==> src/rtl/demux_scheduler.sv <==
// demux_scheduler: steers fixed-length frames of beats from one upstream
// stream onto one of two downstream channels. Channels are granted
// round-robin per frame, with a skip to the other channel when only it is
// ready. A one-beat output register decouples the channels from upstream.
module demux_scheduler #(
    parameter int WIDTH     = 8,
    parameter int FRAME_LEN = 4
) (
    input  logic             clk,
    input  logic             reset_n,
    input  logic [WIDTH-1:0] Data_in,
    input  logic             in_valid,
    output logic             in_ready,
    output logic [WIDTH-1:0] Data_out_0,
    output logic             valid_0,
    input  logic             ready_0,
    output logic [WIDTH-1:0] Data_out_1,
    output logic             valid_1,
    input  logic             ready_1,
    output logic             sel,
    output logic             frame_done
);

    typedef enum logic [1:0] {IDLE, SEND, DRAIN} state_t;

    localparam logic [7:0] LAST_BEAT = 8'(FRAME_LEN - 1);

    state_t           state;
    state_t           state_nxt;
    logic [WIDTH-1:0] obuf;
    logic             ovalid;
    logic [7:0]       bcnt;
    logic             last;
    logic             ready_sel;
    logic             take;
    logic             accept;
    logic             grant;
    logic             rdy_pref;
    logic             rdy_other;

    // Handshake terms for the channel that currently owns the frame.
    always_comb begin
        ready_sel = sel ? ready_1 : ready_0;
        take      = ovalid && ready_sel;
        accept    = in_valid && in_ready;
    end

    // Round-robin grant: prefer the channel not used last, unless only the
    // other one is ready right now.
    always_comb begin
        rdy_pref  = last ? ready_0 : ready_1;
        rdy_other = last ? ready_1 : ready_0;
        grant     = (!rdy_pref && rdy_other) ? last : ~last;
    end

    // Next-state and upstream ready.
    always_comb begin
        state_nxt = state;
        in_ready  = 1'b0;
        case (state)
            IDLE: begin
                if (in_valid) state_nxt = SEND;
            end
            SEND: begin
                in_ready = !ovalid || ready_sel;
                if (in_valid && in_ready && (bcnt == LAST_BEAT)) state_nxt = DRAIN;
            end
            DRAIN: begin
                if (take) state_nxt = IDLE;
            end
            default: state_nxt = IDLE;
        endcase
    end

    // State register.
    always_ff @(posedge clk or negedge reset_n) begin
        if (!reset_n) state <= IDLE;
        else          state <= state_nxt;
    end

    // Output register; cleared when emptied so idle outputs read zero.
    always_ff @(posedge clk or negedge reset_n) begin
        if (!reset_n) begin
            obuf   <= '0;
            ovalid <= 1'b0;
        end else if (accept) begin
            obuf   <= Data_in;
            ovalid <= 1'b1;
        end else if (take) begin
            obuf   <= '0;
            ovalid <= 1'b0;
        end
    end

    // Frame control: channel ownership, beat count, round-robin history.
    always_ff @(posedge clk or negedge reset_n) begin
        if (!reset_n) begin
            sel        <= 1'b0;
            last       <= 1'b1;
            bcnt       <= 8'd0;
            frame_done <= 1'b0;
        end else begin
            frame_done <= (state == DRAIN) && take;
            if (state == IDLE && in_valid) begin
                sel  <= grant;
                bcnt <= 8'd0;
            end else if (accept) begin
                bcnt <= (bcnt == LAST_BEAT) ? 8'd0 : bcnt + 8'd1;
            end
            if (state == DRAIN && take) last <= sel;
        end
    end

    // Steering: only the owning channel sees the output register.
    always_comb begin
        valid_0    = ovalid && !sel;
        valid_1    = ovalid && sel;
        Data_out_0 = sel ? '0 : obuf;
        Data_out_1 = sel ? obuf : '0;
    end

endmodule

==> config.mk <==
export PLATFORM = asap7
export DESIGN_NAME = demux_scheduler
export DESIGN_NICKNAME = d
export VERILOG_FILES = /design/src/rtl/demux_scheduler.sv
export SDC_FILE = /design/constraint.sdc
export NUM_CORES = 1
export LEC_CHECK = 0
export BUFFER_PORTS_ARGS = -buffer_cell BUFx2_ASAP7_75t_R
export CORE_UTILIZATION = 59
export CORNER = BC
export CTS_CLUSTER_SIZE = 20
export DETAILED_ROUTE_END_ITERATION = 10
export PLACE_DENSITY = 0.86
export SLEW_MARGIN = 25
export SYNTH_ARGS = -nofsm -noshare
export SYNTH_HDL_FRONTEND = slang
export SYNTH_SLANG_ARGS = --single-unit
==> constraint.sdc <==
# times in ps, capacitances in fF
create_clock -name clk -period 240 [get_ports clk]
set_input_delay 24 -clock clk [delete_from_list [all_inputs] [get_ports clk]]
set_output_delay 24 -clock clk [all_outputs]
set_load 3 [all_outputs]
== Yosys cells after proc, flatten, opt, wreduce, memory -nomap -nowiden ==
Index checks and enable logic that the tools add are counted.
Word-level totals
  bits in registers: 22
  output and inout bits: 21
  word-level logic and storage cells: 50
Operators by class
  $add $sub $neg: 1
  eq/ne operators: 6
  mux-type cells: 18
  bitwise operators: 1
  reduce and logical (&&, ||, !) cells: 17
Operator list (number)
  $mux W8: 7
  $logic_and A1 B1 Y1: 9
  $add A8 B1 Y8 const B: 1
  $eq A8 B2 Y1 const B: 1
  $mux W1: 7
  $mux W2: 3
  $ne A2 B2 Y1 const B: 3
  $pmux W2 S3: 1
  $reduce_bool A2 Y1: 2
  $logic_not A1 Y1: 3
  $reduce_and A3 Y1: 1
  $eq A2 B1 Y1 const B: 1
  $eq A2 B2 Y1 const B: 1
  $logic_not A2 Y1: 1
  $logic_or A1 B1 Y1: 1
  $not A1 Y1: 1

== Logic depth before layout (Yosys ltp) ==
Gate-level depths: netlist of run 1.
  depth in word-level cells: 6
  mapped depth: 7
  depth with buffers taken out: 4

== Least setup slack after synthesis of run 1 ==
OpenSTA, ideal clock, no wires.
  path kind: reg2reg
  start: register sel
  end: register state[1]
  arrival time: 155.5 ps
  required time: 224.9 ps
  path slack: 69.4 ps
  cell stages (with the launch flop): 8
  buffers on the path: 3
  clock period less this slack: 170.6 ps
  cell sequence: DFFASRHQNx1 > BUFx6f > NAND2x2 > OA211x2 > BUFx6f > OR4x1 > BUFx6f > OAI21x1
Between the ends
  word-level cells in the longest chain between the ends: 6
RTL lines
  from (decl): line 20  | output logic sel,
  from (signal assigned): line 105  | sel <= grant;
  $mux W1 (*): line 43  | ready_sel = sel ? ready_1 : ready_0;
  $logic_or A1 B1 Y1: line 65  | in_ready = !ovalid || ready_sel;
  $logic_and A1 B1 Y1 (2 in series): line 66  | if (in_valid && in_ready && (bcnt == LAST_BEAT)) state_nxt = DRAIN;
  $ne A2 B2 Y1 (no line)
  $reduce_and A3 Y1 (no line) (*)
  to (signal assigned): line 78  | else state <= state_nxt;
  to (decl): line 28  | state_t state;
Mark *: on every way between the ends. The rest lies on a longest branch, timed or not.
A chain may end at the register's enable or synchronous reset.

== Final worst setup path of run 1 ==
  start: register state[0]
  end: output in_ready
Between the ends
  word-level cells in the longest chain between the ends: 2
RTL lines
  $eq A2 B1 Y1: line 60  | case (state)
  $mux W1: line 60
  to (decl): line 13  | output logic in_ready,
Every way passes these cells.

==> out/results.txt, run 1 <==
status - finished, final reports clean
Ports - 34
number of global-route vias before repair - 1551
Slew @ Worst Pin - 74.48 ps
Via density - 6.464
Post-synth ARST share - 100.0%
ys flop type - DFFASRHQNx1
Crit path max-delay family - flip-flops
Hold Worst Slack - 1.810 ps
Max Freq - 4584 MHz
Synth Warn # - 1
Die H - 7.923 um
# diodes - 0
area of the multi-input gates - 10.19 sq um
Yosys top cell by area - DFFASRHQNx1
Max Buffers Root-to-Sink - 2
area grow syn2layout - 20.35%
critical path required time - 216 ps
Final WS setup - 21.86 ps
GPL Wtd Cong - 0.5072
fin crit share - 90.89%
share of post-route cells with drive strength above 1 - 39.52%
DR vias - 1629
Crit. End Element - output port
GRT Overall Usage - 8.325%
maximum vdd ir drop - 16.48 mV
Post-DP HPWL - 307.7 um
post_cts resized - 0
Fin. Hold Viols - 0
Yosys cell types - 27
first-pass GRT wire length - 660 um
post-synth top area share - 40.28%
Area contributors post-synth - DFFASRHQNx1 (40%), AND4x1 (6.9%), AND2x2 (6.8%)
root buf cell - BUFx2
Synth Instances - 159
RSZ-0062 raised after global routing - no
slowest CP cell - DFFASRHQNx1
ANT nets after route - 0
HP Class - in2async
Worst Path Max Fanout - 12
max cap viols - 0
#FFs+latches synth - 22
fin crit period - 218.1 ps
Synth Area per Inst - 0.1302 sq um
Pleak - 12.39 nW
TritonCTS clock tree - built
commonest cells in the netlist - DFFASRHQNx1 (22), INVx1 (22), AND2x2 (16)
sequential share of the synthesized area - 40.28%
largest net degree at the start of global routing - 23
filler cell count - 166
register area - 8.340 sq um
GRT Residual Overflow - 0
# H-tree levels - 1
IO buf count - 33
worst slack, placed - 48.65 ps
WS Path Type - reg2out
DRT iter0 DRCs - 19
Reg clk slew, reported paths - 29 ps
Die Width - 7.923 um
Worst-Skew Late Latency - 36 ps
full die area - 62.77 sq um
wire per inst - 1.587 um
CORE AREA - 33.37 sq um
max-slew violations - 0
cell mode on critical path - AND2x2
total CTS buffers - 3
Starting Density - 62.04%
crit path launch type - flip-flop
CP Cell Sequence - INVx1, AND2x2, AND2x2, BUFx2
clock net sink count - 22
Setup-failing EPs final - 0
mapped cell area - 20.70 sq um
Final #Nets - 224
Slew headroom - 76.73%
drt first pass iters - 2
DRT Wirelength - 400 um
critical path's largest stage delay - 60 ps
Remaining DRCs - 0
Row Count - 21
WP buf/inv - 2
WP data arrival - 194 ps
setup TNS - 0 ps
power per cell area - 30520 nW/um^2
Final Skew - 3.179 ps
==> state kept, by name, summed over array words and instances, names as in the netlist <==
signal / flops
bcnt: 8
frame_done: 1
last: 1
obuf: 8
ovalid: 1
sel: 1
state: 2
==> per-stage QoR <==
stage	instances	area, sq um	total power [mW]	utilization (%)
final	252	24.92	0.7604	74.66
after global routing	252	24.92	0.7850	74.66
after detailed placement	245	24.32	0.6844	72.87
after global placement	245	24.32	0.6755	72.87
after CTS	250	24.68	0.7457	73.96
after floorplan	180	21.62	0.6268	-
==> path summary, 6_finish.rpt <==
path / from / end / slack (ps) / cells after the start
setup / recovery: state[0] / in_ready / 22 / 4
hold / removal: reset_n / bcnt[3] / 2 / 2
setup reg to reg: sel / obuf[0] / 38 / 6
hold reg to reg: last / last / 43 / 1
max in group asynchronous: reset_n / last / 196 / 2
min in group clk: Data_in[0] / obuf[0] / 8 / 3
==> cell usage in the layout, fill, tap and decap left out, types with 2 or more instances in the layout <==
cell type and count:
AND4x1 14, AOI21x1 2, INVx1 22, AO21x1 7, BUFx2 37, OA21x2 12
AND5x1 3, DFFASRHQNx1 22, BUFx3 3, TIEHIx1 22, OR4x1 4, AO21x2 8
NAND3x1 3, AND3x1 6, AND2x2 16, NAND2x1 2, OAI21x1 3, NOR2x1 13
OR3x1 2
==> per-layer routing <==
metal,vias to the layer above,track usage (%),wire (um)
M4,21,2.410,49
M7,-,0,0
M6,0,0,0
M2,858,17.20,136
M1,618,-,-
M3,132,17.76,195
M5,0,3.357,18
==> worst register-to-register path: stages (launching register included) <==
cell         delay, ps
DFFASRHQNx1         48
BUFx6f              18
BUFx3               15
NAND2x2              6
OA211x2             34
OR4x1               51
AO21x2              29
==> cells by family after synthesis <==
kind of cell | Yosys count | synth area share (%)
adder cells (fa/ha/maj) | 1 | 0.6338
AO/OA/AOI/OAI | 35 | 17.96
buffers and inverters | 35 | 10.28
flip-flops | 22 | 40.28
other | 1 | 0.2113
AND/OR/NAND/NOR | 65 | 30.63
==> power by group <==
| group | internal (mW) | leakage (nW) | switching (mW) |
|---|---|---|---|
| clock | 0.0195 | 0.179 | 0.0447 |
| sequential | 0.182 | 2.42 | 0.0462 |
| combinational | 0.213 | 9.80 | 0.255 |
| total | 0.414 | 12.4 | 0.346 |
==> final cells by class <==
class | instances | area share (%)
Tie cell | 22 | 3.862
Tap cell | 42 | 4.915
Clock buffer | 3 | 0.8777
Timing Repair Buffer | 38 | 11.59
Sequential cell | 22 | 33.47
Clock inverter | 1 | 0.2926
Multi-Input combinational cell | 101 | 40.90
Inverter | 23 | 4.096
==> repair_timing <==
action	4_1_cts	5_1_grt
setup endpoints to repair	0	1
hold buffers	1	0
setup buffers	0	2
hold endpoints to repair	21	0
Note: power is estimated with default switching activity, not from simulation.
==> inputs of run 2 (changes only) <==
--- a/config.mk
+++ b/config.mk
@@ -6,7 +6,9 @@
 export NUM_CORES = 1
 export LEC_CHECK = 0
 export BUFFER_PORTS_ARGS = -buffer_cell BUFx2_ASAP7_75t_R
-export CORE_UTILIZATION = 59
+export CELL_PAD_IN_SITES_DETAIL_PLACEMENT = 0
+export CELL_PAD_IN_SITES_GLOBAL_PLACEMENT = 1
+export CORE_UTILIZATION = 46
 export CORNER = BC
 export CTS_CLUSTER_SIZE = 20
 export DETAILED_ROUTE_END_ITERATION = 10
==> run 2 against run 1 <==
  * Worst hold slack better by 3.0 ps
  * Sequential cell count unchanged
  * Clock power rose by 21%
  * First-iteration DRC count grew 63%
  * Clock skew barely moved
  * Highest routed layer unchanged
==> out/results.txt, run 2 (same netlist as run 1, synthesis figures left out) <==
fin crit share - 93.87% (+3.0 points)
Max Buffers Root-to-Sink - 2 (unchanged)
full die area - 75.83 sq um (+21%)
reg2reg path depth - 4 (-2)
slowest CP cell - DFFASRHQNx1
root buf cell - BUFx2
Sw Pwr - 0.3396 mW (-1.8%)
RSZ-0062 raised after global routing - no
crit path to - in_ready
critical path depth - 4 (unchanged)
most frequent cells in the layout - BUFx2 (37), INVx1 (22), DFFASRHQNx1 (22), TIEHIx1 (22), AND2x2 (16)
# H-tree levels - 1 (unchanged)
largest net degree at the start of global routing - 23 (unchanged)
Final Skew - 3.219 ps (+0.04020 ps)
GRT Residual Overflow - 0 (unchanged)
# diodes - 0 (unchanged)
status - finished, final reports clean
power per cell area - 30410 nW/um^2 (-0.34%)
WP buf/inv - 1 (-1)
share of post-route cells with drive strength above 1 - 38.94% (-0.58 points)
number of global-route vias before repair - 1533 (-1.2%)
GPL Wtd Cong - 0.4950 (-2.4%)
M3 WL - 212 um (+8.7%)
Worst Path Max Fanout - 18 (+6)
largest registers - bcnt x8, obuf x8, state x2
Clk pwr share - 10.2% (+1.7 points)
fin util - 57.99% (-17 points)
Row Count - 24 (+14%)
Crit Reg-Reg Endpoint - obuf[2]
Placed Area - 24.49 sq um (+0.72%)
TritonCTS clock tree - built
area grow syn2layout - 20.56%
Fin. Hold Viols - 0 (unchanged)
max-slew violations - 0 (unchanged)
first-pass GRT wire length - 671 um (+1.7%)
critical path's largest stage delay - 63 ps (+3 ps)
Top Layer Used - M5
fin area - 24.96 sq um (+0.18%)
WS Path Type - reg2out
CP startpoint - sel
drt first pass iters - 2 (unchanged)
DR vias - 1597 (-2.0%)
max cap viols - 0 (unchanged)
critical path required time - 216 ps (about the same)
Starting Density - 48.10% (-14 points)
Crit. End Element - output port
M2 wire length - 137 um (+0.74%)
Hold Worst Slack - 4.838 ps (+3.028 ps)
Ports - 34 (unchanged)
most common cell after layout, fill and taps aside - BUFx2
placed insts - 251 (+2.4%)
Slew @ Worst Pin - 71.16 ps (-3.314 ps)
Internal - 0.4195 mW (+1.2%)
WP data arrival - 201 ps (+7 ps)
fin crit period - 225.3 ps (+7.143 ps)
Setup-failing EPs final - 0 (unchanged)
Pleak - 12.31 nW (-0.70%)
clock net sink count - 22 (unchanged)
setup TNS - 0 ps (unchanged)
post_cts resized - 0 (unchanged)
crit path launch type - flip-flop
Crit path max-delay family - flip-flops
setup slack, reg-to-reg - 49 ps (+11 ps)
Worst-Skew Late Latency - 36 ps (about the same)
GRT Overall Usage - 6.851% (-1.5 points)
CP Cell Sequence - AND2x2, AO211x2, AND2x2, BUFx2
Remaining DRCs - 0 (unchanged)
Final #Nets - 222 (-0.89%)
Post-DP HPWL - 313.8 um (+2.0%)
share of power burned in registers - 30.5% (+0.5 points)
Die H - 8.708 um (+9.9%)
Via density - 6.238 (-3.5%)
total CTS buffers - 3 (unchanged)
Max Freq - 4439 MHz (-3.2%)
CORE AREA - 43.04 sq um (+29%)
Reg clk slew, reported paths - 28 ps (-2 ps)
maximum vdd ir drop - 4.239 mV (-74%)
Comb pwr share - 59.2% (-2.4 points)
Die Width - 8.708 um (+9.9%)
cell mode on critical path - AND2x2
DRT iter0 DRCs - 31 (+12)
reg2reg start - sel
M4 WL - 42 um (-14%)
ANT nets after route - 0 (unchanged)
non-filler cells, final - 256 (+1.6%)
Slew headroom - 77.76% (+1.0 points)
wire per inst - 1.609 um (+1.4%)
Sw Share - 44.74% (-0.76 points)
HP Class - in2async
DRT Wirelength - 412 um (+3.0%)
IO buf count - 33 (unchanged)
[run 2: cell count changes in the layout (fill, tap and decap cells not counted), sizes merged]
cell / previous run / this run
BUF: 41 / 40
INV: 24 / 23
[run 2: through the flow]
stage,setup slack (ps),power (mW)
6_report,14.72,0.7591
5_1_grt,8.716,0.7860
4_1_cts,14.32,0.7618
3_5_place_dp,54.97,0.6850
3_3_place_gp,57.39,0.6788
2_1_floorplan,69.40,0.6268
[run 2: layer usage]
metal / vias to the layer above / track usage (%)
M1: 614 / -
M5: 0 / 2.828
M3: 111 / 15.01
M7: - / 0
M2: 849 / 13.68
M6: 0 / 0
M4: 23 / 1.567
[run 2: what timing repair did]
item / CTS / global route
hold buffers: 1 / 0
hold endpoints to repair: 21 / 0
setup buffers: 0 / 0
[run 2: worst min path at each step]
stage             from      end  cells past startpoint
2_1_floorplan  reset_n     last                      0
3_3_place_gp   reset_n  bcnt[1]                      1
3_5_place_dp   reset_n  bcnt[1]                      1
4_1_cts        reset_n  bcnt[1]                      2
5_1_grt        reset_n  bcnt[1]                      2
6_report       reset_n  bcnt[1]                      2
[run 2: power by group through the flow]
stage | clock [mW] | combinational (mW) | sequential [mW]
floorplan | 0 | 0.403 | 0.224
global placement | 0 | 0.445 | 0.234
detailed placement | 0 | 0.449 | 0.236
CTS | 0.0791 | 0.451 | 0.232
global route | 0.0817 | 0.470 | 0.235
finish | 0.0777 | 0.450 | 0.232
[run 2: area by class of cell]
type / count / area [sq um]
fillers: 241 / 18.08
multi-input cells: 101 / 10.19
well taps: 48 / 1.400
inverters: 23 / 1.021
clock buffers: 4 / 0.3937
tie cells: 22 / 0.9623
repair buffers: 36 / 2.654
flip-flops and latches: 22 / 8.340
==> inputs of run 3 (changes only) <==
--- a/config.mk
+++ b/config.mk
@@ -8,11 +8,11 @@
 export BUFFER_PORTS_ARGS = -buffer_cell BUFx2_ASAP7_75t_R
 export CELL_PAD_IN_SITES_DETAIL_PLACEMENT = 0
 export CELL_PAD_IN_SITES_GLOBAL_PLACEMENT = 1
-export CORE_UTILIZATION = 46
+export CORE_UTILIZATION = 43
 export CORNER = BC
 export CTS_CLUSTER_SIZE = 20
 export DETAILED_ROUTE_END_ITERATION = 10
-export PLACE_DENSITY = 0.86
+export PLACE_DENSITY = 0.81
 export SLEW_MARGIN = 25
 export SYNTH_ARGS = -nofsm -noshare
 export SYNTH_HDL_FRONTEND = slang
==> constraint.sdc (replaced) <==
# times in ps, capacitances in fF
create_clock -name clk -period 230 [get_ports clk]
set_input_delay 23 -clock clk [delete_from_list [all_inputs] [get_ports clk]]
set_output_delay 23 -clock clk [all_outputs]
set_load 3 [all_outputs]
==> run 3 against run 2 <==
  * Wire length down 1.5%
  * Count of clock-buffer cells in the layout down 1
  * Final area up 0.23%
  * Register-to-register slack worse by 13 ps
  * Sequential cell count unchanged
  * Critical path depth unchanged
  * Global-route usage down 0.18 points
  * Worst hold slack worse by 0.62 ps
  * Critical path type unchanged
==> out/results.txt, run 3 (same netlist as run 1, synthesis figures left out) <==
total CTS buffers - 3 (unchanged)
Slew headroom - 75.72% (-2.0 points)
GRT Overall Usage - 6.666% (-0.18 points)
most common cell after layout, fill and taps aside - BUFx2
first-pass GRT wire length - 682 um (+1.6%)
fin util - 53.63% (-4.4 points)
critical path required time - 207 ps (-9 ps)
GPL Wtd Cong - 0.4839 (-2.2%)
IO buf count - 33 (unchanged)
max-slew violations - 0 (unchanged)
root buf cell - BUFx2
Ports - 34 (unchanged)
full die area - 79.89 sq um (+5.4%)
Worst-Skew Late Latency - 34 ps (about the same)
# H-tree levels - 1 (unchanged)
M4 WL - 36 um (-14%)
share of post-route cells with drive strength above 1 - 39.23% (+0.29 points)
setup TNS - 0 ps (unchanged)
status - finished, final reports clean
crit path launch type - flip-flop
CORE AREA - 46.66 sq um (+8.4%)
post_cts resized - 0 (unchanged)
TritonCTS clock tree - built
Starting Density - 44.38% (-3.7 points)
M3 WL - 206 um (-2.8%)
Final Skew - 2.716 ps (-0.5031 ps)
fin crit period - 215.0 ps
Remaining DRCs - 0 (unchanged)
Row Count - 25 (+4.2%)
most frequent cells in the layout - BUFx2 (37), INVx1 (22), DFFASRHQNx1 (22), TIEHIx1 (22), AND2x2 (16)
WS Path Type - reg2out
wire per inst - 1.568 um (-2.6%)
Fin. Hold Viols - 0 (unchanged)
M2 wire length - 142 um (+3.6%)
Max Freq - 4651 MHz
GRT Residual Overflow - 0 (unchanged)
DR vias - 1559 (-2.4%)
DRT Wirelength - 406 um (-1.5%)
Setup-failing EPs final - 0 (unchanged)
area grow syn2layout - 20.84%
clock net sink count - 22 (unchanged)
Via density - 6.019 (-3.5%)
Pleak - 12.34 nW (+0.25%)
Die Width - 8.938 um (+2.6%)
WP data arrival - 192 ps (-9 ps)
Die H - 8.938 um (+2.6%)
ANT nets after route - 0 (unchanged)
maximum vdd ir drop - 4.357 mV (+2.8%)
Max Buffers Root-to-Sink - 2 (unchanged)
power per cell area - 31050 nW/um^2 (+2.1%)
Slew @ Worst Pin - 77.68 ps (+6.519 ps)
number of global-route vias before repair - 1540 (+0.46%)
Final #Nets - 224 (+0.90%)
largest registers - bcnt x8, obuf x8, state x2
drt first pass iters - 3 (+1)
largest net degree at the start of global routing - 23 (unchanged)
Post-DP HPWL - 311.1 um (-0.86%)
# diodes - 0 (unchanged)
RSZ-0062 raised after global routing - no
max cap viols - 0 (unchanged)
Reg clk slew, reported paths - 27 ps (about the same)
Worst Path Max Fanout - 12 (-6)
DRT iter0 DRCs - 31 (unchanged)
fin crit share - 93.49%
HP Class - in2async
Crit. End Element - output port
run 3: power breakdown:
part / total (mW) / internal (mW) / switching [mW] / leakage [nW]
Combinational: 0.478 / 0.217 / 0.262 / 9.79
Clock: 0.0603 / 0.0179 / 0.0423 / 0.130
Sequential: 0.238 / 0.190 / 0.0485 / 2.42
Total: 0.777 / 0.424 / 0.353 / 12.3
run 3: critical path, stage by stage (launching register included):
cell and delay, ps:
DFFASRHQNx1 59, INVx1 27, AND2x2 34, AND2x2 20, BUFx2 16
run 3: worst paths after layout:
| kind | from | to | slack, ps | depth (start not counted) |
|---|---|---|---|---|
| max | state[0] | in_ready | 15 | 4 |
| min | reset_n | ovalid | 4 | 2 |
| max reg2reg | sel | obuf[0] | 36 | 5 |
| min reg2reg | last | last | 44 | 1 |
| max in group asynchronous | reset_n | last | 188 | 2 |
| min in group clk | Data_in[7] | obuf[7] | 9 | 3 |
run 3: per-stage QoR:
step                      power (mW)  cell area (sq um)  std cells  hold WS (ps)  setup WS (ps)
after detailed placement      0.7163              24.64        254         35.95          44.32
final                         0.7768              25.02        259         4.218          14.98
after global placement        0.7106              24.64        254         35.34          47.61
after floorplan               0.6541              21.62        180        -2.792          59.40
after CTS                     0.7756              24.93        258         6.094          5.659
after global routing          0.8085              25.02        259         5.872          7.642
run 3: metal layers:
metal	track usage (%)	part of all wire [%]
M2	13.65	35
M3	14.45	51
M4	1.679	8.9
M5	2.527	4.7
M6	0	0
M7	0	0
run 3: repair_timing:
item                                    in CTS  in global routing
setup buffers                                0                  1
endpoints found under the setup margin       0                  1
hold buffers                                 1                  0
endpoints found under the hold margin       21                  0
run 3: area by class of cell:
| cell class | instances | area, sq um |
|---|---|---|
| fillers | 278 | 21.64 |
| tie cells | 22 | 0.9623 |
| inverters | 23 | 1.021 |
| multi-input cells | 101 | 10.19 |
| repair buffers | 38 | 2.829 |
| clock buffers | 3 | 0.2187 |
| well taps | 50 | 1.458 |
| flip-flops and latches | 22 | 8.340 |
